Note: the PDK is modified. The flow below ran on IHP SG13G2 with a modified .lib file, in which the cells' delays, pin capacitances and power were randomly rescaled. The results are therefore not those of the original IHP SG13G2. The other PDK files (.lef, .gds, wire RC) are unchanged.

[src/rtl/l2_cache_plru_store_pkg.sv]
// Shared types and tree-PLRU helpers for the 4-way L2 cache replacement state.
package l2_cache_types;

  typedef logic [2:0] lru_t;
  typedef logic [1:0] way_t;

  localparam int NUM_WAYS = 4;

  // bit0 selects the pair, bit1 orders ways 0/1, bit2 orders ways 2/3; other bits are kept
  function automatic lru_t plru_mru(input lru_t lru, input way_t way);
    lru_t res;
    res = lru;
    case (way)
      2'd0: begin res[0] = 1'b0; res[1] = 1'b0; end
      2'd1: begin res[0] = 1'b0; res[1] = 1'b1; end
      2'd2: begin res[0] = 1'b1; res[2] = 1'b0; end
      2'd3: begin res[0] = 1'b1; res[2] = 1'b1; end
      default: res = lru;
    endcase
    return res;
  endfunction

  function automatic way_t plru_tree_victim(input lru_t lru);
    way_t res;
    if (lru[0] == 1'b0) begin
      res = lru[2] ? 2'd2 : 2'd3;
    end else begin
      res = lru[1] ? 2'd0 : 2'd1;
    end
    return res;
  endfunction

endpackage

[src/rtl/l2_cache_plru_store_victim_decode.sv]
// Combinational victim selection for one set.
// L2_PLRU_INVALID_FIRST_EN: prefer the lowest-numbered invalid way over the tree victim.
module l2_plru_victim_decode
  import l2_cache_types::*;
(
  input  logic [2:0] lru_i,
  input  logic [3:0] valid_i,
  output logic [1:0] victim_o
);

`ifdef L2_PLRU_INVALID_FIRST_EN
  // Invalid ways are free slots and are taken before evicting anything
  always_comb begin
    victim_o = plru_tree_victim(lru_i);
    if (valid_i[0] == 1'b0) begin
      victim_o = 2'd0;
    end else if (valid_i[1] == 1'b0) begin
      victim_o = 2'd1;
    end else if (valid_i[2] == 1'b0) begin
      victim_o = 2'd2;
    end else if (valid_i[3] == 1'b0) begin
      victim_o = 2'd3;
    end else begin
      victim_o = plru_tree_victim(lru_i);
    end
  end
`else
  logic unused_valid;
  assign unused_valid = ^valid_i;

  // Pure tree-PLRU victim
  always_comb begin
    victim_o = plru_tree_victim(lru_i);
  end
`endif

endmodule

[src/rtl/l2_cache_plru_store.sv]
// Per-set PLRU word and way-valid store with write-first registered read and victim output.
// L2_PLRU_INVALID_FIRST_EN selects invalid-first victim choice (see l2_plru_victim_decode).
module l2_cache_plru_store
  import l2_cache_types::*;
#(
  parameter int S_INDEX = 5
) (
  input  logic               clk,
  input  logic               rst_n,
  input  logic               rd_en,
  input  logic [S_INDEX-1:0] rd_index,
  output logic               rd_valid,
  output logic [2:0]         lru_out,
  output logic [3:0]         way_valid,
  output logic [1:0]         victim_way,
  input  logic               wr_en,
  input  logic [S_INDEX-1:0] wr_index,
  input  logic [2:0]         lru_in,
  input  logic               fill_en,
  input  logic [S_INDEX-1:0] fill_index,
  input  logic [1:0]         fill_way,
  input  logic               inv_all
);

  localparam int NUM_SETS = 2 ** S_INDEX;

`ifdef L2_PLRU_INVALID_FIRST_EN
  localparam way_t RST_VICTIM = 2'd0;
`else
  localparam way_t RST_VICTIM = 2'd3;
`endif

  lru_t                lru_q   [NUM_SETS];
  lru_t                lru_d   [NUM_SETS];
  logic [NUM_WAYS-1:0] valid_q [NUM_SETS];
  logic [NUM_WAYS-1:0] valid_d [NUM_SETS];

  logic               rd_valid_q;
  lru_t               lru_out_q;
  logic [NUM_WAYS-1:0] way_valid_q;
  way_t               victim_q;

  lru_t                rd_lru_s;
  logic [NUM_WAYS-1:0] rd_valid_bits_s;
  way_t                rd_victim_s;

  // Next state per set: clear, then hit update, then fill (fill overrides lru_in)
  always_comb begin
    for (int s = 0; s < NUM_SETS; s++) begin
      lru_d[s]   = lru_q[s];
      valid_d[s] = valid_q[s];
      if (inv_all) begin
        valid_d[s] = 4'b0000;
      end else begin
        valid_d[s] = valid_q[s];
      end
      if (fill_en && (fill_index == S_INDEX'(s))) begin
        lru_d[s]             = plru_mru(lru_q[s], fill_way);
        valid_d[s][fill_way] = 1'b1;
      end else if (wr_en && (wr_index == S_INDEX'(s))) begin
        lru_d[s] = lru_in;
      end else begin
        lru_d[s] = lru_q[s];
      end
    end
  end

  assign rd_lru_s        = lru_d[rd_index];
  assign rd_valid_bits_s = valid_d[rd_index];

  l2_plru_victim_decode u_victim (
    .lru_i    (rd_lru_s),
    .valid_i  (rd_valid_bits_s),
    .victim_o (rd_victim_s)
  );

  always_ff @(posedge clk or negedge rst_n) begin
    if (!rst_n) begin
      for (int s = 0; s < NUM_SETS; s++) begin
        lru_q[s]   <= 3'b000;
        valid_q[s] <= 4'b0000;
      end
    end else begin
      for (int s = 0; s < NUM_SETS; s++) begin
        lru_q[s]   <= lru_d[s];
        valid_q[s] <= valid_d[s];
      end
    end
  end

  // Read results are captured from post-update state and held between reads
  always_ff @(posedge clk or negedge rst_n) begin
    if (!rst_n) begin
      rd_valid_q  <= 1'b0;
      lru_out_q   <= 3'b000;
      way_valid_q <= 4'b0000;
      victim_q    <= RST_VICTIM;
    end else begin
      rd_valid_q <= rd_en;
      if (rd_en) begin
        lru_out_q   <= rd_lru_s;
        way_valid_q <= rd_valid_bits_s;
        victim_q    <= rd_victim_s;
      end
    end
  end

  assign rd_valid   = rd_valid_q;
  assign lru_out    = lru_out_q;
  assign way_valid  = way_valid_q;
  assign victim_way = victim_q;

endmodule
[config.mk]
export PLATFORM = ihp-sg13g2
export DESIGN_NAME = l2_cache_plru_store
export DESIGN_NICKNAME = d
export VERILOG_FILES = /design/src/rtl/l2_cache_plru_store_pkg.sv /design/src/rtl/l2_cache_plru_store_victim_decode.sv /design/src/rtl/l2_cache_plru_store.sv
export SDC_FILE = /design/constraint.sdc
export NUM_CORES = 1
export LEC_CHECK = 0
export BUFFER_PORTS_ARGS = -buffer_cell sg13g2_buf_2
export CAP_MARGIN = 20
export CORE_MARGIN = 22
export CORE_UTILIZATION = 56
export CTS_CLUSTER_DIAMETER = 40
export CTS_CLUSTER_SIZE = 4
export DETAILED_ROUTE_END_ITERATION = 6
export GPL_ROUTABILITY_DRIVEN = 0
export GPL_TIMING_DRIVEN = 0
export LIB_FILES = /design/modified/sg13g2_stdcell_typ_1p20V_25C.lib
export PLACE_DENSITY = 0.82
export SLEW_MARGIN = 20
export SYNTH_ARGS = -nofsm -noshare
export SYNTH_HDL_FRONTEND = slang
export SYNTH_HIERARCHICAL = 1
export SYNTH_SLANG_ARGS = --single-unit
[constraint.sdc]
create_clock -name clk -period 1.44 [get_ports clk]
set_input_delay 0.216 -clock clk [delete_from_list [all_inputs] [get_ports clk]]
set_output_delay 0.216 -clock clk [all_outputs]
set_load 0.02 [all_outputs]
[ihp-sg13g2_excerpts/config.mk]
# Excerpt of ihp-sg13g2/config.mk
# A value set with ?= is a default, which the design's own settings replace.
export DONT_USE_CELLS += \
sg13g2_lgcp_1 \
sg13g2_sighold \
sg13g2_slgcp_1 \
sg13g2_dfrbp_2
export MIN_ROUTING_LAYER    ?= Metal2
export MAX_ROUTING_LAYER    ?= Metal5
[ihp-sg13g2_excerpts/tech.lef]
# Excerpt of ihp-sg13g2/lef/sg13g2_tech.lef
LAYER Metal2
  TYPE ROUTING ;
  DIRECTION VERTICAL ;
  PITCH 0.48 ;
  WIDTH 0.20 ;
END Metal2
LAYER Metal3
  TYPE ROUTING ;
  DIRECTION HORIZONTAL ;
  PITCH 0.42 ;
  WIDTH 0.20 ;
END Metal3
LAYER Metal4
  TYPE ROUTING ;
  DIRECTION VERTICAL ;
  PITCH 0.48 ;
  WIDTH 0.20 ;
END Metal4
LAYER Metal5
  TYPE ROUTING ;
  DIRECTION HORIZONTAL ;
  PITCH 0.42 ;
  WIDTH 0.20 ;
END Metal5
# Excerpt of ihp-sg13g2/lef/sg13g2_stdcell.lef
SITE CoreSite
  CLASS CORE ;
  SIZE 0.48 BY 3.78 ;
END CoreSite
[ihp-sg13g2_excerpts/setRC.tcl]
# Excerpt of ihp-sg13g2/setRC.tcl
# kohm/um and pF/um, for estimates until the routed wires are extracted.
set_layer_rc -layer Metal2 -resistance 2.53519E-03 -capacitance 1.69121E-04
set_layer_rc -layer Metal3 -resistance 1.54329E-03 -capacitance 1.82832E-04
set_layer_rc -layer Metal4 -resistance 6.31424E-04 -capacitance 1.66454E-04
set_layer_rc -layer Metal5 -resistance 6.84051E-04 -capacitance 8.57431E-05
set_wire_rc -signal -resistance 2.07259E-03 -capacitance 1.73072E-04
set_wire_rc -clock -resistance 2.48603E-03 -capacitance 1.44812E-04
[ihp-sg13g2_excerpts/modified/cells.lib]
/* modified .lib (not the original values) */
/* An excerpt, not the whole library; the values are the modified ones that the flow read. Cells:
   for some kinds of gate, the type with the most instances after synthesis of the first run. It
   also covers part of the worst setup path after layout of the first run. Delay tables are given
   for some arcs of that path, cut to the rows and columns near its slews and loads. Of an arc's
   conditions, only those that set its delay on the path are kept. The other tables are samples, cut
   to their first index points. Other cells, attributes and tables are omitted. */
/* /design/modified/sg13g2_stdcell_typ_1p20V_25C.lib (modified) */
library (sg13g2_stdcell_typ_1p20V_25C) {
  delay_model : table_lookup;
  capacitive_load_unit (1,pf);
  leakage_power_unit : "1pW";
  time_unit : "1ns";
  voltage_unit : "1V";
  nom_voltage : 1.2;
  power_lut_template (POWER_7x7ds1) {
    variable_1 : input_transition_time;
    variable_2 : total_output_net_capacitance;
  }
  lu_table_template (TIMING_DELAY_7x7ds1) {
    variable_1 : input_net_transition;
    variable_2 : total_output_net_capacitance;
  }
  power_lut_template (passive_POWER_7x1ds1) {
    variable_1 : input_transition_time;
  }
  cell (sg13g2_a21oi_1) {
    area : 9.072;
    pin (Y) {
      direction : "output";
      function : "!((A1*A2)+B1)";
      timing () {
        related_pin : "A1";
        timing_sense : negative_unate;
        timing_type : combinational;
        cell_fall (TIMING_DELAY_7x7ds1) {
          index_1 ("0.0186, 0.0966");
          index_2 ("0.001, 0.0234");
          values ( \
            "0.0363282, 0.123535", \
            "0.063142, 0.162184" \
          );
        }
      }
    }
    pin (A1) {
      direction : "input";
      capacitance : 0.0037674;
    }
    pin (A2) {
      direction : "input";
      capacitance : 0.00381186;
    }
    pin (B1) {
      direction : "input";
      capacitance : 0.00359786;
    }
  }
  cell (sg13g2_a221oi_1) {
    area : 14.5152;
    cell_leakage_power : 175.22;
    pin (Y) {
      direction : "output";
      function : "!((A1*A2)+(B1*B2)+C1)";
    }
    pin (A1) {
      direction : "input";
      capacitance : 0.00370819;
    }
    pin (A2) {
      direction : "input";
      capacitance : 0.00375309;
    }
    pin (B1) {
      direction : "input";
      capacitance : 0.00365566;
    }
    pin (B2) {
      direction : "input";
      capacitance : 0.00377574;
    }
    pin (C1) {
      direction : "input";
      capacitance : 0.00356988;
    }
  }
  cell (sg13g2_and2_1) {
    area : 9.072;
    cell_leakage_power : 100.455;
    pin (X) {
      direction : "output";
      function : "(A*B)";
      timing () {
        related_pin : "A";
        timing_sense : positive_unate;
        timing_type : combinational;
        cell_fall (TIMING_DELAY_7x7ds1) {
          index_1 ("0.0186, 0.0966");
          index_2 ("0.001, 0.0234");
          values ( \
            "0.0372111, 0.0741167", \
            "0.0593588, 0.0971843" \
          );
        }
      }
    }
    pin (A) {
      direction : "input";
      capacitance : 0.00241543;
    }
    pin (B) {
      direction : "input";
      capacitance : 0.00240931;
    }
  }
  cell (sg13g2_buf_1) {
    area : 7.2576;
    cell_leakage_power : 158.856;
    pin (X) {
      direction : "output";
      function : "A";
      timing () {
        related_pin : "A";
        timing_sense : positive_unate;
        timing_type : combinational;
        cell_fall (TIMING_DELAY_7x7ds1) {
          index_1 ("0.0186, 0.0966");
          index_2 ("0.0648, 0.108");
          values ( \
            "0.106089, 0.156957", \
            "0.124298, 0.175173" \
          );
        }
      }
    }
    pin (A) {
      direction : "input";
      capacitance : 0.00217285;
    }
  }
  cell (sg13g2_dfrbpq_1) {
    area : 48.9888;
    cell_leakage_power : 709.617;
    pin (Q) {
      direction : "output";
      function : "IQ";
      timing () {
        related_pin : "CLK";
        timing_sense : non_unate;
        timing_type : rising_edge;
        cell_rise (TIMING_DELAY_7x7ds1) {
          index_1 ("0.0186, 0.0966, 0.174");
          index_2 ("0.001, 0.0234");
          values ( \
            "0.137555, 0.194969", \
            "0.170617, 0.228538", \
            "0.193206, 0.25102" \
          );
        }
      }
    }
    pin (CLK) {
      direction : "input";
      capacitance : 0.00271429;
      internal_power () {
        rise_power (passive_POWER_7x1ds1) {
          index_1 ("0.0186, 0.0966");
          values ( \
            "0.0143608, 0.0138587" \
          );
        }
      }
    }
    pin (D) {
      direction : "input";
      capacitance : 0.00139123;
    }
    pin (RESET_B) {
      direction : "input";
      capacitance : 0.00498493;
    }
    ff (IQ,IQN) {
      clear : "RESET_B'";
      clocked_on : "CLK";
      next_state : "D";
    }
  }
  cell (sg13g2_inv_1) {
    area : 5.4432;
    cell_leakage_power : 55.4428;
    pin (Y) {
      direction : "output";
      function : "!(A)";
    }
    pin (A) {
      direction : "input";
      capacitance : 0.00372769;
    }
  }
  cell (sg13g2_inv_2) {
    area : 7.2576;
    pin (Y) {
      direction : "output";
      function : "!(A)";
      timing () {
        related_pin : "A";
        timing_sense : negative_unate;
        timing_type : combinational;
        cell_fall (TIMING_DELAY_7x7ds1) {
          index_1 ("0.0186, 0.0966, 0.174");
          index_2 ("0.001, 0.0468");
          values ( \
            "0.0143613, 0.0594835", \
            "0.028401, 0.0973167", \
            "0.0356586, 0.125488" \
          );
        }
      }
    }
    pin (A) {
      direction : "input";
      capacitance : 0.00737734;
    }
  }
  cell (sg13g2_mux2_1) {
    area : 18.144;
    cell_leakage_power : 339.948;
    pin (X) {
      direction : "output";
      function : "(!S*A0)+(S*A1)";
      timing () {
        related_pin : "A0";
        timing_sense : positive_unate;
        timing_type : combinational;
        cell_rise (TIMING_DELAY_7x7ds1) {
          index_1 ("0.0186, 0.0966");
          index_2 ("0.001, 0.0234, 0.039");
          values ( \
            "0.0614324, 0.116346, 0.150862", \
            "0.0890472, 0.144219, 0.178811" \
          );
        }
      }
      internal_power () {
        related_pin : "S";
        rise_power (POWER_7x7ds1) {
          index_1 ("0.0186, 0.0966");
          index_2 ("0.001, 0.0234, 0.039");
          values ( \
            "0.0133429, 0.0139023, 0.0139428", \
            "0.0132086, 0.0137397, 0.0138255" \
          );
        }
      }
    }
    pin (A0) {
      direction : "input";
      capacitance : 0.00275274;
    }
    pin (A1) {
      direction : "input";
      capacitance : 0.00285576;
    }
    pin (S) {
      direction : "input";
      capacitance : 0.00499981;
    }
  }
  cell (sg13g2_nand2_1) {
    area : 7.2576;
    cell_leakage_power : 114.556;
    pin (Y) {
      direction : "output";
      function : "!(A*B)";
    }
    pin (A) {
      direction : "input";
      capacitance : 0.0034054;
    }
    pin (B) {
      direction : "input";
      capacitance : 0.00351418;
    }
  }
  cell (sg13g2_nand3_1) {
    area : 9.072;
    pin (Y) {
      direction : "output";
      function : "!(A*B*C)";
      timing () {
        related_pin : "C";
        timing_sense : negative_unate;
        timing_type : combinational;
        cell_fall (TIMING_DELAY_7x7ds1) {
          index_1 ("0.0966, 0.174");
          index_2 ("0.001, 0.0234");
          values ( \
            "0.0671432, 0.181248", \
            "0.0809101, 0.202648" \
          );
        }
      }
    }
    pin (A) {
      direction : "input";
      capacitance : 0.00339813;
    }
    pin (B) {
      direction : "input";
      capacitance : 0.0035512;
    }
    pin (C) {
      direction : "input";
      capacitance : 0.00351542;
    }
  }
  cell (sg13g2_nor2_1) {
    area : 7.2576;
    cell_leakage_power : 114.434;
    pin (Y) {
      direction : "output";
      function : "!(A+B)";
      timing () {
        related_pin : "B";
        timing_sense : negative_unate;
        timing_type : combinational;
        cell_fall (TIMING_DELAY_7x7ds1) {
          index_1 ("0.0186, 0.0966");
          index_2 ("0.001, 0.0234, 0.039");
          values ( \
            "0.0149183, 0.0501436, 0.0735835", \
            "0.0293736, 0.0814511, 0.10689" \
          );
        }
      }
    }
    pin (A) {
      direction : "input";
      capacitance : 0.00383126;
    }
    pin (B) {
      direction : "input";
      capacitance : 0.00367802;
    }
  }
  cell (sg13g2_o21ai_1) {
    area : 9.072;
    cell_leakage_power : 200.091;
    pin (Y) {
      direction : "output";
      function : "!((A1+A2)*B1)";
      timing () {
        related_pin : "B1";
        timing_sense : negative_unate;
        timing_type : combinational;
        when : "(!A1 * A2)";
        cell_rise (TIMING_DELAY_7x7ds1) {
          index_1 ("0.0186, 0.0966, 0.174");
          index_2 ("0.001, 0.0234");
          values ( \
            "0.0193964, 0.0768586", \
            "0.0369941, 0.108969", \
            "0.0462591, 0.135753" \
          );
        }
      }
      internal_power () {
        related_pin : "B1";
        rise_power (POWER_7x7ds1) {
          index_1 ("0.0186, 0.0966, 0.174");
          index_2 ("0.001, 0.0234, 0.039");
          values ( \
            "0.00170888, 0.00222709, 0.0022194", \
            "0.00155412, 0.00198893, 0.00202825", \
            "0.00170374, 0.00184296, 0.00198055" \
          );
        }
      }
    }
    pin (A1) {
      direction : "input";
      capacitance : 0.00377614;
    }
    pin (A2) {
      direction : "input";
      capacitance : 0.00374147;
    }
    pin (B1) {
      direction : "input";
      capacitance : 0.00359479;
    }
  }
  cell (sg13g2_or2_1) {
    area : 9.072;
    cell_leakage_power : 93.0649;
    pin (X) {
      direction : "output";
      function : "(A+B)";
      timing () {
        related_pin : "A";
        timing_sense : positive_unate;
        timing_type : combinational;
        cell_rise (TIMING_DELAY_7x7ds1) {
          index_1 ("0.0186, 0.0966, 0.174");
          index_2 ("0.001, 0.0234");
          values ( \
            "0.0479117, 0.10399", \
            "0.0795008, 0.136024", \
            "0.0998725, 0.157134" \
          );
        }
      }
    }
    pin (A) {
      direction : "input";
      capacitance : 0.00224656;
    }
    pin (B) {
      direction : "input";
      capacitance : 0.00209038;
    }
  }
}
The following results are with the modified .lib, not the original.
# [Word level (Yosys, flattened, before mapping)]
# Index checks and enable logic that the tools add are counted.
[word_totals] elab_cells=443 input_bits=26 regBits=234
[classes] magnitude_cmp=3 eq_ne=65 n_reduce_logical=70 mux=204 bitwise_logic=33
[ops] op="4-bit 2-to-1 mux" n=66
[ops] op="3-bit 2-to-1 mux" n=66
[ops] op="5-bit equality test, second input constant" n=32
[ops] op="1-bit one-hot mux with 2 select lines" n=65
[ops] op="4-bit OR" n=32
[ops] op="5-bit by 4-bit equality test with 1-bit output, second input constant" n=16
[ops] op="1-bit logical AND" n=65
[ops] op="5-bit by 3-bit equality test with 1-bit output, second input constant" n=8
[ops] op="4-bit binary-select mux with 5-bit select" n=1
[ops] op="5-bit by 2-bit equality test with 1-bit output, second input constant" n=4
[ops] op="3-bit binary-select mux with 5-bit select" n=1
[ops] op="5-bit by 1-bit equality test with 1-bit output, second input constant" n=2
[ops] op="5-bit logical NOT" n=2
[ops] op="6-bit greater-or-equal comparator, second input constant" n=1
[ops] op="5-bit inverter with 6-bit output" n=1
[ops] op="2-bit equality test, second input constant" n=2
[ops] op="2-bit OR reduction" n=2
[ops] op="2-bit by 3-bit < comparator with 1-bit output, second input constant" n=1
[ops] op="1-bit 2-to-1 mux" n=3
[ops] op="1-bit demux with 2-bit select" n=1
[ops] op="2-bit by 1-bit equality test with 1-bit output, second input constant" n=1
[ops] op="2-bit by 1-bit greater-or-equal comparator with 1-bit output, second input constant" n=1
[ops] op="2-bit logical NOT" n=1
[ops] op="2-bit 2-to-1 mux" n=1

# [Logic depth before layout (Yosys ltp)]
# Gate-level depths: netlist of the first run.
[depth] depth_word=9 ltp_mapped=16 mapped_depth_nobuf=12

# [Hierarchy]
# The synthesis of the first run kept the hierarchy.
[modules_own_cells] module="l2_cache_plru_store" n_inst=1 cells_each=1531 area_each_um2=24527.0
[modules_own_cells] module="l2_plru_victim_decode" n_inst=1 cells_each=3 area_each_um2=30.8

# [Worst setup path after synthesis of the first run]
# OpenSTA, ideal clock, no wires.
[synth_timing] path_kind="input -> register" start="input wr_index[2]" end="register victim_q[0], in the netlist victim_way[0]" t_required_ns=1.332 t_arrival_ns=1.309 slack_ns=0.022 path_stages=12 setup_time_ns=0.108 path_buffers=1 cell_sequence="buf_1 > nand2_1 > nor3_1 > mux2_1 > o21ai_1 > a221oi_1 > a21o_1 > a22oi_1 > nand3_1 > and2_1 > a21oi_2 > a21oi_1"
[synth_rtl] element="start, declared" line_no="l2_cache_plru_store.sv:17" text="input logic [S_INDEX-1:0] wr_index,"
[synth_rtl] element="5-bit equality test, or another cell as far along" line_no="l2_cache_plru_store.sv:60" text="end else if (wr_en && (wr_index == S_INDEX'(s))) begin"
[synth_rtl] element="1-bit logical AND" line_no="l2_cache_plru_store.sv:60"
[synth_rtl] element="3-bit 2-to-1 mux" line_no="l2_cache_plru_store.sv:60"
[synth_rtl] element="3-bit 2-to-1 mux" line_no="l2_cache_plru_store.sv:57" text="if (fill_en && (fill_index == S_INDEX'(s))) begin"
[synth_rtl] element="3-bit binary-select mux with 5-bit select (*)" line_no="l2_cache_plru_store.sv:68" text="assign rd_lru_s = lru_d[rd_index];"
[synth_rtl] element="3-bit 2-to-1 mux (implied by the code) (*) (2 in a row)" line_no="l2_cache_plru_store.sv:68"
[synth_rtl] element="net rd_lru_s[0]" line_no="l2_cache_plru_store.sv:43" text="lru_t rd_lru_s;"
[synth_rtl] element="2-bit 2-to-1 mux (*)" line_no="l2_cache_plru_store_pkg.sv:25" text="if (lru[0] == 1'b0) begin"
[synth_rtl] element="net rd_victim_s[0]" line_no="l2_cache_plru_store.sv:45" text="way_t rd_victim_s;"
[synth_rtl] element="end signal, assigned" line_no="l2_cache_plru_store.sv:103" text="victim_q <= rd_victim_s;"
[synth_rtl] element="end, declared" line_no="l2_cache_plru_store.sv:41" text="way_t victim_q;"
# The timed path passes the listed nets; every way through them passes the cells marked *. The select of a mux whose other input is x is not followed.
# A chain may end at the register's enable or synchronous reset.

# [Worst setup path in the final report of the first run]
[layout_timing] start="input rd_index[4]" end="register victim_q[0], in the netlist victim_way[0]"
[layout_via] elab_chain_cells=6
[layout_lines] element="start, declared" line_no="l2_cache_plru_store.sv:11" text="input logic [S_INDEX-1:0] rd_index,"
[layout_lines] element="5-bit inverter with 6-bit output (implied by the code)" line_no="l2_cache_plru_store.sv:68"
[layout_lines] element="3-bit binary-select mux with 5-bit select" line_no="l2_cache_plru_store.sv:68"
[layout_lines] element="3-bit 2-to-1 mux (implied by the code) (2 in a row)" line_no="l2_cache_plru_store.sv:68"
[layout_lines] element="net rd_lru_s[1]" line_no="l2_cache_plru_store.sv:43"
[layout_lines] element="1-bit 2-to-1 mux" line_no="l2_cache_plru_store_pkg.sv:28" text="res = lru[1] ? 2'd0 : 2'd1;"
[layout_lines] element="2-bit 2-to-1 mux" line_no="l2_cache_plru_store_pkg.sv:25"
[layout_lines] element="net rd_victim_s[0]" line_no="l2_cache_plru_store.sv:45"
# The timed path passes the listed nets, and every way through them passes these cells. The select of a mux whose other input is x is not followed.

# [Use of the excerpt's cells after synthesis of the first run]
[synth_cells_by_type] cell_type="dfrbpq_1" n=234 total_area_um2=11463.4
[synth_cells_by_type] cell_type="nand2_1" n=175 total_area_um2=1270.1
[synth_cells_by_type] cell_type="o21ai_1" n=169 total_area_um2=1533.2
[synth_cells_by_type] cell_type="buf_1" n=123 total_area_um2=892.7
[synth_cells_by_type] cell_type="nor2_1" n=116 total_area_um2=841.9
[synth_cells_by_type] cell_type="inv_1" n=86 total_area_um2=468.1
[synth_cells_by_type] cell_type="mux2_1" n=77 total_area_um2=1397.1
[synth_cells_by_type] cell_type="nand3_1" n=67 total_area_um2=607.8
[synth_cells_by_type] cell_type="a221oi_1" n=63 total_area_um2=914.5
[synth_cells_by_type] cell_type="a21oi_1" n=44 total_area_um2=399.2
[synth_cells_by_type] cell_type="and2_1" n=19 total_area_um2=172.4
[synth_cells_by_type] cell_type="or2_1" n=7 total_area_um2=63.5
[synth_cells_by_type] cell_type="inv_2" n=1 total_area_um2=7.3
[synth_cells_by_type] cell_type="types not in the excerpt (24)" n=353 total_area_um2=4526.9
[synth_cells_by_type] cell_type="all cells" n=1534 total_area_um2=24557.9

# [Cell delays on the worst setup path of the routed design of the first run]
# With extracted wires. A load is pins plus wire; the timer also models wire resistance, so a delay can differ from the table's value at that load.
[layout_launch] path_kind="input -> register" input_arrival_ns=0.2160
[layout_path_arcs] cell_type="buf_1" arc="A -> X" edge_in_out="fall -> fall" input_wire_delay_ns=0.0001 input_slew_ns=0.0002 output_load_pF=0.0935 arc_delay_ns=0.1259
[layout_path_arcs] cell_type="inv_4" arc="A -> Y" edge_in_out="fall -> rise" input_wire_delay_ns=0.0121 input_slew_ns=0.1581 output_load_pF=0.0627 arc_delay_ns=0.0888
[layout_path_arcs] cell_type="buf_1" arc="A -> X" edge_in_out="rise -> rise" input_wire_delay_ns=0.0072 input_slew_ns=0.0865 output_load_pF=0.0382 arc_delay_ns=0.0970
[layout_path_arcs] cell_type="buf_2" arc="A -> X" edge_in_out="rise -> rise" input_wire_delay_ns=0.0006 input_slew_ns=0.0856 output_load_pF=0.0806 arc_delay_ns=0.1037
[layout_path_arcs] cell_type="buf_1" arc="A -> X" edge_in_out="rise -> rise" input_wire_delay_ns=0.0127 input_slew_ns=0.0936 output_load_pF=0.0368 arc_delay_ns=0.0961
[layout_path_arcs] cell_type="buf_2" arc="A -> X" edge_in_out="rise -> rise" input_wire_delay_ns=0.0025 input_slew_ns=0.0828 output_load_pF=0.0901 arc_delay_ns=0.1118
[layout_path_arcs] cell_type="buf_1" arc="A -> X" edge_in_out="rise -> rise" input_wire_delay_ns=0.0066 input_slew_ns=0.1012 output_load_pF=0.0208 arc_delay_ns=0.0746
[layout_path_arcs] cell_type="buf_2" arc="A -> X" edge_in_out="rise -> rise" input_wire_delay_ns=0.0015 input_slew_ns=0.0494 output_load_pF=0.0792 arc_delay_ns=0.0922
[layout_path_arcs] cell_type="nor2_1" arc="B -> Y" edge_in_out="rise -> fall" input_wire_delay_ns=0.0139 input_slew_ns=0.0924 output_load_pF=0.0050 arc_delay_ns=0.0376
[layout_path_arcs] cell_type="o21ai_1" arc="B1 -> Y" edge_in_out="fall -> rise" input_wire_delay_ns=0.0003 input_slew_ns=0.0391 output_load_pF=0.0158 arc_delay_ns=0.0638
[layout_path_arcs] cell_type="nand3_1" arc="C -> Y" edge_in_out="rise -> fall" input_wire_delay_ns=0.0013 input_slew_ns=0.1369 output_load_pF=0.0203 arc_delay_ns=0.1745
[layout_path_arcs] cell_type="a22oi_1" arc="B1 -> Y" edge_in_out="fall -> rise" input_wire_delay_ns=0.0025 input_slew_ns=0.1545 output_load_pF=0.0042 arc_delay_ns=0.1144
[layout_path_arcs] cell_type="buf_2" arc="A -> X" edge_in_out="rise -> rise" input_wire_delay_ns=0.0003 input_slew_ns=0.0868 output_load_pF=0.0253 arc_delay_ns=0.0647
[layout_path_arcs] cell_type="inv_2" arc="A -> Y" edge_in_out="rise -> fall" input_wire_delay_ns=0.0043 input_slew_ns=0.0346 output_load_pF=0.0065 arc_delay_ns=0.0232
[layout_path_arcs] cell_type="and2_1" arc="A -> X" edge_in_out="fall -> fall" input_wire_delay_ns=0.0004 input_slew_ns=0.0153 output_load_pF=0.0080 arc_delay_ns=0.0474
[layout_path_arcs] cell_type="a21oi_2" arc="B1 -> Y" edge_in_out="fall -> rise" input_wire_delay_ns=0.0006 input_slew_ns=0.0229 output_load_pF=0.0044 arc_delay_ns=0.0475
[layout_path_arcs] cell_type="a21oi_1" arc="A1 -> Y" edge_in_out="rise -> fall" input_wire_delay_ns=0.0003 input_slew_ns=0.0433 output_load_pF=0.0026 arc_delay_ns=0.0515
[layout_path_end] t_arrival_ns=1.6983 t_required_ns=1.5292 slack_ns=-0.1691

The following results are with the modified .lib, not the original.
==> summary.md, run 1 <==
| Metric | Value |
|---|---|
| Reg2reg path depth | 11 |
| Pins over their fanout limit | 1 |
| Drt pass-1 iters | 7 |
| Starting Density | between 50% and 60% |
| Vias | 17100 |
| Synth warn | 4 |
| Row count | 55 |
| Port-buffer cells | 14 |
| Die footprint | between 60000 and 70000 um^2 |
| # H-tree levels | 4 |
| Post-Route WL | approximately 98 mm |
| Min Tclk post-route | 1610 ps |
| Max Cap Violations | 0 |
| Number of global-route vias before repair | between 15000 and 20000 |
| Hold depth | 1 |
| Worst R2R Start | lru_q[52] |
| HP Class | primary input to flip-flop |
| Crit path arrival time | between 1500 and 2000 ps |
| Tot Pwr | 0.0275 W |
| Max Transition Viols Final | 0 |
| Core ar. | 43500 um^2 |
| Clk slew on worst S/H paths | 10 ps |
| TritonCTS buffer count | 80 |
| Reg2Reg Capture Point | victim_way[0] |
| Avg WL per Cell | 49.9 um |
| Clock sinks | 234 |
| DRC | 149 |
| Fin worst setup slack | -169 ps |
| Avg Inst Size Synth | 16.0 um^2 |
| Root buffer cell | buf_8 |
| Worst-skew pair later-pin latency | 210 ps |
| VDD IR-drop max | 17.2 mV |
| DP Area | approximately 26000 um^2 |
| I/O Pins | 36 |
| CTS tree | done |
| Register area share after synthesis | between 40% and 50% |
| Most frequent cells in the layout | 308 x buf_1, 234 x dfrbpq_1, 169 x o21ai_1 |
| Number of distinct library cells after synthesis | 37 |
| Die H | roughly 250 um |
| Max FO, Critical Path | 8 |
| RSZ-0062 raised after global routing | true |
| Crit. Startpoint | rd_index[4] |
| Cell leakage power | 1300 nW |
| Most common cell after layout, fill and taps aside | buf_1 |
| Initial DRC count | 3188 |
| Post-route cell area | 31900 um^2 |
| Tcrit/Tclk final | 112% |
| First-pass GRT wire length | 129 mm |
| Metal3 wire length | 35.0 mm |
| Crit path capture type | flip-flop |
| Metal4 WL post-DR | 23.0 mm |
| HPWL after DPL | 66.5 mm |
| FF+latch count, synth | 234 |
| DRT antenna net count | 0 |
| Worst Max-Slew Pin Slew | 372 ps |
| Slew headroom | 85.2% |
| Post-Synthesis Net Count | 1560 |
| Synth Instances | 1534 |
| Power per cell area | 863 nW/um^2 |
| Tap Count | 0 |
| Skew final | 21.1 ps |
| Synthesized cell area | 24600 um^2 |
| Vias per cell | 8.77 |
| Dpl ws | -713 ps |
| Worst Hold Path EP | rd_valid |
| Metal2 wire length | 33.3 mm |
| Initial antenna violation count | 0 |
| Nets | 1969 |
| Number of diodes | 0 |
| Chip Width | between 200 and 300 um |
| GRT overflow | 0 |
| Critical Path Source Type | primary input |
| Number of fill cells | 1708 |
| CP Class | primary input to flip-flop |
| Final setup violation count | 8 |
| Layout cell share with drive strength beyond 1 | between 10% and 20% |
| Reg2Reg Setup Slack | 150 ps |
| Largest net degree at the start of global routing | 17 |
| HP Start | rd_en |
| Failing checks | DRC, fanout limit, setup timing |
| Outcome | finished, violations left |
| Top Layer Used | Metal5 |
| P&R area growth vs syn | 29.9% |
| CTS max path bufs | 3 |
| Hold Vio Cnt, Final | 0 |
| Fmax | 0.621 GHz |
| Data required time of the worst path | approximately 1500 ps |
| GR Util All Layers | roughly 18% |
-- Yosys cell counts --
cell,number,area [um^2]
nand2_1,175,1270
and2_1,19,172
or2_1,7,63.5
a221oi_1,63,914
buf_8,1,23.6
mux2_1,77,1400
a21oi_2,2,29.0
nor2b_1,23,209
buf_2,34,308
a21oi_1,44,399
a22oi_1,49,532
and4_1,7,102
mux4_1,27,1030
nand2b_1,18,163
or4_1,4,58.1
or3_1,4,50.8
nand3_1,67,608
nor2_1,116,842
nand2_2,1,10.9
nor4_2,1,21.8
nand3b_1,2,25.4
buf_1,123,893
o21ai_1,169,1530
buf_16,1,45.4
nor3_1,72,653
a21o_1,24,305
inv_1,86,468
inv_2,1,7.26
nor2_2,4,43.5
nor4_1,41,446
nand4_1,24,261
dfrbpq_1,234,11500
nand2b_2,2,29.0
nor2b_2,2,25.4
nor3_2,7,114
and3_1,1,12.7
buf_4,2,29.0
-- final cells by class --
cell class / instances / area [um^2] / area share [%]
timing repair buffer: 328 / 3030 / 9.50
clock buffer: 87 / 3710 / 11.6
buffer: 160 / 1460 / 4.57
inverter: 87 / 490 / 1.54
sequential: 234 / 11500 / 35.9
multi-input combinational: 1052 / 11700 / 36.7
clock inverter: 6 / 43.5 / 0.136
-- worst max-delay path: stages --
cell and delay, ps:
buf_1 130, inv_4 90, buf_1 100, buf_2 100
buf_1 100, buf_2 110, buf_1 70, buf_2 90
nor2_1 40, o21ai_1 60, nand3_1 170, a22oi_1 110
buf_2 60, inv_2 20, and2_1 50, a21oi_2 50
a21oi_1 50
-- registers in the layout (all words and copies together), names as in the netlist --
| signal | cells |
|---|---|
| lru_out | 3 |
| rd_valid | 1 |
| valid_q | 128 |
| lru_q | 96 |
| way_valid | 4 |
| victim_way | 2 |
-- worst max-delay path by stage --
stage,end,slack (ps),cells past startpoint
after floorplan,victim_way[0],20,12
after global placement,victim_way[0],-590,13
after detailed placement,victim_way[0],-710,18
after CTS,victim_way[0],-10,17
after global routing,victim_way[0],-160,19
final,victim_way[0],-170,17
-- routing by layer --
layer	global-route usage (%)	vias up
Metal1	-	6505
Metal2	38.2	7513
Metal3	26.5	2328
Metal4	10.2	793
Metal5	1.37	-
-- cells by family (layout without fill, tap and decap cells) --
family                 Yosys count  count (layout)  share of synthesized area, %
AO/OA/AOI/OAI                  351             351                          15.1
AND/OR/NAND/NOR                597             597                          21.1
buffers and inverters          248             668                          7.23
multiplexers                   104             104                          9.88
flip-flops                     234             234                          46.7
-- power breakdown --
part,switching [W],total [W],internal (W)
registers,0.000195,0.0129,0.0127
logic,0.00175,0.00299,0.00123
clock network,0.00293,0.0116,0.00870
-- stage by stage --
| step | hold WS, ps | TNS, ps | util (%) | instances |
|---|---|---|---|---|
| floorplan | 227 | 0 | - | 1534 |
| global placement | 235 | -104470 | 56.7 | 1548 |
| detailed placement | 238 | -4300 | 59.4 | 1710 |
| CTS | 75.2 | -12.7 | 71.1 | 1892 |
| global route | 74.7 | -395 | 73.3 | 1954 |
| finish | 92.9 | -486 | 73.3 | 1954 |
-- repair_timing --
item | 4_1_cts | 5_1_grt
pin swaps | 68 | 47
setup buffers | 90 | 63
endpoints found under the hold margin | 0 | 0
setup endpoints to repair | 9 | 9
hold buffers | 0 | 0
resized for setup | 139 | 81
cloned | 0 | 0
No activity file was read; power rests on OpenSTA's default activity.
==> run 2: changes to the inputs <==
- CAP_MARGIN: 20 -> default
- CORE_UTILIZATION: 56 -> 62
- PLACE_DENSITY: 0.82 -> 0.86
- clock period: 1.44 -> 1.8 ns (I/O delays scaled with it)
The following results are with the modified .lib, not the original.
==> run 2 against run 1 <==
Net effect:
- the flow still finishes with violations (DRC, fanout limit, setup timing)
- non-clock buffer count down 122
- routed wire length is 9.2% lower
- global-route usage grew 0.91 points
- clock-buffer cell count stayed put
- worst hold slack improved by 55 ps
- combinational power decreased by 28%
- critical path type unchanged
- final area down 6.0%
- clock power shrank 20%
- utilization is 3.5 points higher
- largest cell class is now sequential cells
==> summary.md, run 2 (same netlist as run 1, synthesis figures left out) <==
| Metric | Value |
|---|---|
| Outcome | finished, violations left |
| Failing checks | DRC, fanout limit, setup timing |
| CTS tree | done |
| Slew headroom | a little over four fifths |
| Largest net degree at the start of global routing | 17 |
| Crit path capture type | flip-flop |
| Layout cell share with drive strength beyond 1 | 11.5% |
| Max FO, Critical Path | 8 |
| Most frequent cells in the layout | 288 x buf_1, 234 x dfrbpq_1, 172 x nand2_1 |
| CP Class | primary input to flip-flop |
| Layout Cells excl Fill | between 1500 and 2000 |
| Worst-skew pair later-pin latency | 210 ps |
| RSZ-0062 raised after global routing | false |
| Number of global-route vias before repair | 14500 |
| GR Util All Layers | between 10% and 20% |
| CTS max path bufs | 3 |
| DP Area | approximately 26000 um^2 |
| CP dominant cell by count | buf_2 |
| Die footprint | slightly below 60000 um^2 |
| Vias per cell | approximately 8.7 |
| Switching Fraction | ~17% |
| Cell total after placement | 1710 |
| Slowest CP cell | mux4_1 |
| # hold bufs at CTS | 0 |
| # H-tree levels | 4 |
| Power per cell area | 724 nW/um^2 |
| Combinational cell fraction of total power | slightly below 10% |
| Nets | around 1800 |
| HPWL after DPL | 65.1 mm |
| Sequence of cells on the critical path | buf_2 > buf_1 > nor2_1 > buf_2 > buf_1 > nand3_1 > buf_2 > nor2_1 > nor3_1 > mux4_1 > nor3_1 > a221oi_1 > nor2_2 > o21ai_1 > a21oi_2 > a21oi_1 |
| Starting Density | 62.9% |
| Data required time of the worst path | 1880 ps |
| Post-Route WL | between 80 and 90 mm |
| Port-buffer cells | 14 |
| Critical Path Source Type | primary input |
| Largest register FFs | 128 |
| Max Transition Viols Final | 0 |
| Root buffer cell | buf_8 |
| Number of fill cells | around 1500 |
| Tot Pwr | 0.0217 W |
| GRT overflow | 0 |
| Vias | 16000 |
| Die H | 243 um |
| Cell leakage power | 1070 nW |
| HP Class | primary input to flip-flop |
| Clk slew on worst S/H paths | 10 ps |
| Post-route cell area | 30000 um^2 |
| Row count | 52 |
| Skew final | 17.6 ps |
| Crit path arrival time | 1950 ps |
| Delay-heaviest family, CP | simple AND/OR/NAND/NOR gates |
| I/O Pins | 36 |
| Post-route setup TNS | -66.9 ps |
| Fmax | 0.536 GHz |
| Initial antenna violation count | 0 |
| P&R area growth vs syn | 22.1% |
| Drt pass-1 iters | 7 |
| Tcrit/Tclk final | 104% |
| Max Cap Violations | 0 |
| Chip Width | around 240 um |
| Dpl ws | -321 ps |
| Clock power frac | 42.6% |
| Reg2Reg Setup Slack | 600 ps |
| Clock sinks | 234 |
| Fin worst setup slack | -66.9 ps |
| VDD IR-drop max | 10.5 mV |
| First-pass GRT wire length | 123 mm |
| Cell Int Power | 0.0180 W |
| Most common cell after layout, fill and taps aside | buf_1 |
| Largest Register | valid_q |
| Min Tclk post-route | 1870 ps |
| Buffer and inverter count on the worst path | 5 |
| Avg WL per Cell | 48.3 um |
| Number of diodes | 0 |
| CP max stage delay | between 200 and 250 ps |
| Sequential share of power | around 48% |
| Hold Vio Cnt, Final | 0 |
| Worst Max-Slew Pin Slew | 401 ps |
| Core ar. | 39100 um^2 |
| Tap Count | 0 |
| DRC | 6 |
| P_sw | 0.00372 W |
| DRT antenna net count | 0 |
| Pins over their fanout limit | 1 |
| Final setup violation count | 1 |
| TritonCTS buffer count | 81 |
| Initial DRC count | 2757 |
-- run 2: changes by cell type in the layout (fill, tap and decap cells not counted), sizes merged --
| cell | change |
|---|---|
| buf | -122 |
| inv | +2 |
-- run 2: power groups by stage --
stage / registers (W) / clock network, W / logic (W)
2_1_floorplan: 0.0103 / 0 / 0.00125
3_3_place_gp: 0.0103 / 0 / 0.00178
3_5_place_dp: 0.0103 / 0 / 0.00194
4_1_cts: 0.0103 / 0.00923 / 0.00198
5_1_grt: 0.0103 / 0.00946 / 0.00219
6_report: 0.0103 / 0.00925 / 0.00214
-- run 2: layout make-up --
cell class	count	area [um^2]	area share, %
multi-input cells	1052	11400	38.1
inverters	87	477	1.59
clock inverters	8	58.1	0.194
flip-flops and latches	234	11500	38.2
repair buffers	205	1570	5.24
clock buffers	87	3710	12.4
plain buffers	161	1300	4.33
-- run 2: worst paths after layout --
kind,cells after the start,start,to
worst max-delay path,16,fill_index[3],victim_way[0]
worst min-delay path,1,rd_en,rd_valid
worst max register to register,12,lru_q[34],victim_way[0]
worst min register to register,2,valid_q[2],valid_q[2]
max in group asynchronous,6,rst_n,valid_q[34]
min in group asynchronous,4,rst_n,lru_q[16]
-- run 2: per-stage QoR --
stage | util, % | hold WS [ps]
6_report | 76.8 | 148
5_1_grt | 76.8 | 132
4_1_cts | 76.2 | 132
3_5_place_dp | 66.2 | 242
3_3_place_gp | 63.2 | 236
2_1_floorplan | - | 227
-- run 2: what timing repair did --
action / CTS / global route
pin swaps: 7 / 13
endpoints found under the setup margin: 2 / 4
setup buffers: 12 / 17
gates resized for setup: 7 / 24
-- run 2: worst reg2reg max path, stage by stage, from the launching register on --
cell and delay (ps):
dfrbpq_1 140, inv_1 30, a221oi_1 60, buf_2 60, a221oi_1 240, a21o_1 160, nand3_1 70, a22oi_1 90
buf_2 60, inv_1 20, and2_1 50, a21oi_2 50, a21oi_1 50
-- run 2: layer usage --
layer	GRT usage (%)	wire length (um)	up-vias	part of all wire (%)
Metal1	-	-	6268	-
Metal2	40.8	30900	6995	35
Metal3	26.3	31700	2161	36
Metal4	10.9	20700	545	23
Metal5	2.14	5260	-	5.9
==> run 3: changes to the inputs <==
- PLACE_DENSITY: 0.86 -> 0.9
The following results are with the modified .lib, not the original.
==> run 3 against run 2 <==
Net effect:
- the run ends with fanout limit, setup timing unresolved
- die area unchanged
- clock power grew 0.9%
- non-clock buffer count is 13 lower
- combinational power barely moved
- setup slack lost 62 ps
- largest cell class unchanged
==> summary.md, run 3 (same netlist as run 1, synthesis figures left out) <==
| Metric | Value |
|---|---|
| Slowest CP cell | nor2_1 |
| Crit path capture type | flip-flop |
| VDD IR-drop max | between 8 and 9 mV |
| RSZ-0062 raised after global routing | true |
| CP Class | primary input to flip-flop |
| Tap Count | 0 |
| Cell leakage power | ~1100 nW |
| Hold Vio Cnt, Final | 0 |
| First-pass GRT wire length | 128 mm |
| Min Tclk post-route | 1930 ps |
| Critical Path Source Type | primary input |
| Data required time of the worst path | 1870 ps |
| Largest net degree at the start of global routing | 17 |
| Power per cell area | 728 nW/um^2 |
| CTS tree | done |
| Slew headroom | 81.8% |
| Number of global-route vias before repair | ~15000 |
| Worst Max-Slew Pin Slew | approximately 460 ps |
| Most common cell after layout, fill and taps aside | buf_1 |
| Cell Int Power | 0.0180 W |
| Worst-skew pair later-pin latency | roughly 190 ps |
| Avg WL per Cell | 50.8 um |
| Tcrit/Tclk final | 107% |
| Largest register FFs | 128 |
| Failing checks | fanout limit, setup timing |
| Fin worst setup slack | -129 ps |
| Initial antenna violation count | 0 |
| DRC | 0 |
| Skew final | around 8.3 ps |
| Starting Density | 62.9% |
| Max FO, Critical Path | 7 |
| Row count | 52 |
| Clock sinks | around 230 |
| CP dominant cell by count | buf_2 |
| Worst hold slack | 163 ps |
| Core ar. | between 30000 and 40000 um^2 |
| Most frequent cells in the layout | 282 x buf_1, 234 x dfrbpq_1, 172 x nand2_1 |
| Vias | 16400 |
| I/O Pins | 36 |
| # H-tree levels | 4 |
| Sequential share of power | a little under half |
| Number of diodes | 0 |
| Clk slew on worst S/H paths | 10 ps |
| Drt pass-1 iters | 6 |
| Layout Utilization | 76.6% |
| HPWL after DPL | 65.2 mm |
| Clock power frac | between 40% and 50% |
| Die footprint | 59100 um^2 |
| Root buffer cell | buf_8 |
| CTS max path bufs | 3 |
| Fmax | 0.518 GHz |
| HP Class | primary input to flip-flop |
| Chip Width | 243 um |
| P_sw | ~0.0038 W |
| # hold bufs at CTS | 0 |
| CP max stage delay | 380 ps |
| TritonCTS buffer count | 79 |
| Die H | between 200 and 250 um |
| Initial DRC count | just under 3000 |
| Max Cap Violations | 0 |
| Crit path arrival time | roughly 2000 ps |
| Port-buffer cells | 14 |
| Nets | approximately 1800 |
| Outcome | finished, violations left |
| Switching Fraction | 17.5% |
| Final setup violation count | 3 |
| Largest Register | valid_q |
| Max Transition Viols Final | 0 |
| DRT antenna net count | 0 |
| Layout cell share with drive strength beyond 1 | 11.3% |
| Post-Route WL | 92.3 mm |
| GR Util All Layers | a little over 20% |
| GRT overflow | 0 |
| Combinational cell fraction of total power | 9.7% |
| P&R area growth vs syn | 21.8% |
| Pins over their fanout limit | 1 |
| Vias per cell | between 9 and 10 |
| Sequence of cells on the critical path | buf_2 > inv_1 > nor2_1 > nand2_1 > a221oi_1 > buf_2 > o21ai_1 > or4_1 > nand4_1 > a22oi_1 > buf_2 > inv_1 > and2_1 > a21oi_2 > a21oi_1 |
## run 3: path summary, 6_finish.rpt
path,startpoint,to,slack [ps],cells past startpoint
worst max-delay path,fill_way[0],victim_way[0],-130,15
worst min-delay path,rd_en,rd_valid,160,1
worst max register to register,lru_q[91],victim_way[0],540,12
worst min register to register,valid_q[1],valid_q[1],250,2
max in group asynchronous,rst_n,lru_q[58],940,7
min in group asynchronous,rst_n,lru_q[69],400,3
## run 3: layout make-up
class,instances,area (um^2)
clock buffer,87,3710
fill,1431,9150
clock inverter,4,29.0
timing repair buffer,192,1480
multi-input combinational,1052,11500
buffer,161,1300
inverter,87,479
sequential,234,11500
## run 3: per-layer routing
layer	part of all wire (%)	GRT usage, %	vias to the layer above	wire, um
Metal4	22	9.31	644	20600
Metal1	-	-	6216	-
Metal3	37	28.4	2396	33700
Metal5	6.3	2.23	-	5800
Metal2	35	43.0	7111	32200
## run 3: critical path: cells and delay by family
| family | cells | cell delay (ps) |
|---|---|---|
| buf+inv | 5 | 300 |
| compound gates | 5 | 410 |
| simple gates | 5 | 1000 |
## run 3: power groups by stage
stage               Clock [W]  Sequential [W]  Combinational [W]
floorplan                   0          0.0103            0.00125
global placement            0          0.0103            0.00175
detailed placement          0          0.0103            0.00191
CTS                   0.00924          0.0103            0.00197
global route          0.00950          0.0104            0.00216
finish                0.00933          0.0103            0.00212
## run 3: repair_timing
item / 4_1_cts / 5_1_grt
pin swaps: 5 / 9
resized for setup: 5 / 27
setup buffers: 6 / 12
setup endpoints to repair: 3 / 3
## run 3: stage by stage
step                      worst slack (ps)  total power (W)  std cells  setup TNS (ps)  area [um^2]
final                                 -129           0.0218       1817            -198        29900
after global routing                 -59.0           0.0220       1817           -59.0        29900
after CTS                             10.7           0.0215       1805               0        29700
after detailed placement              -368           0.0123       1708           -1320        25800
after global placement                -274           0.0121       1548          -26720        24700
after floorplan                        328           0.0116       1534               0        24600
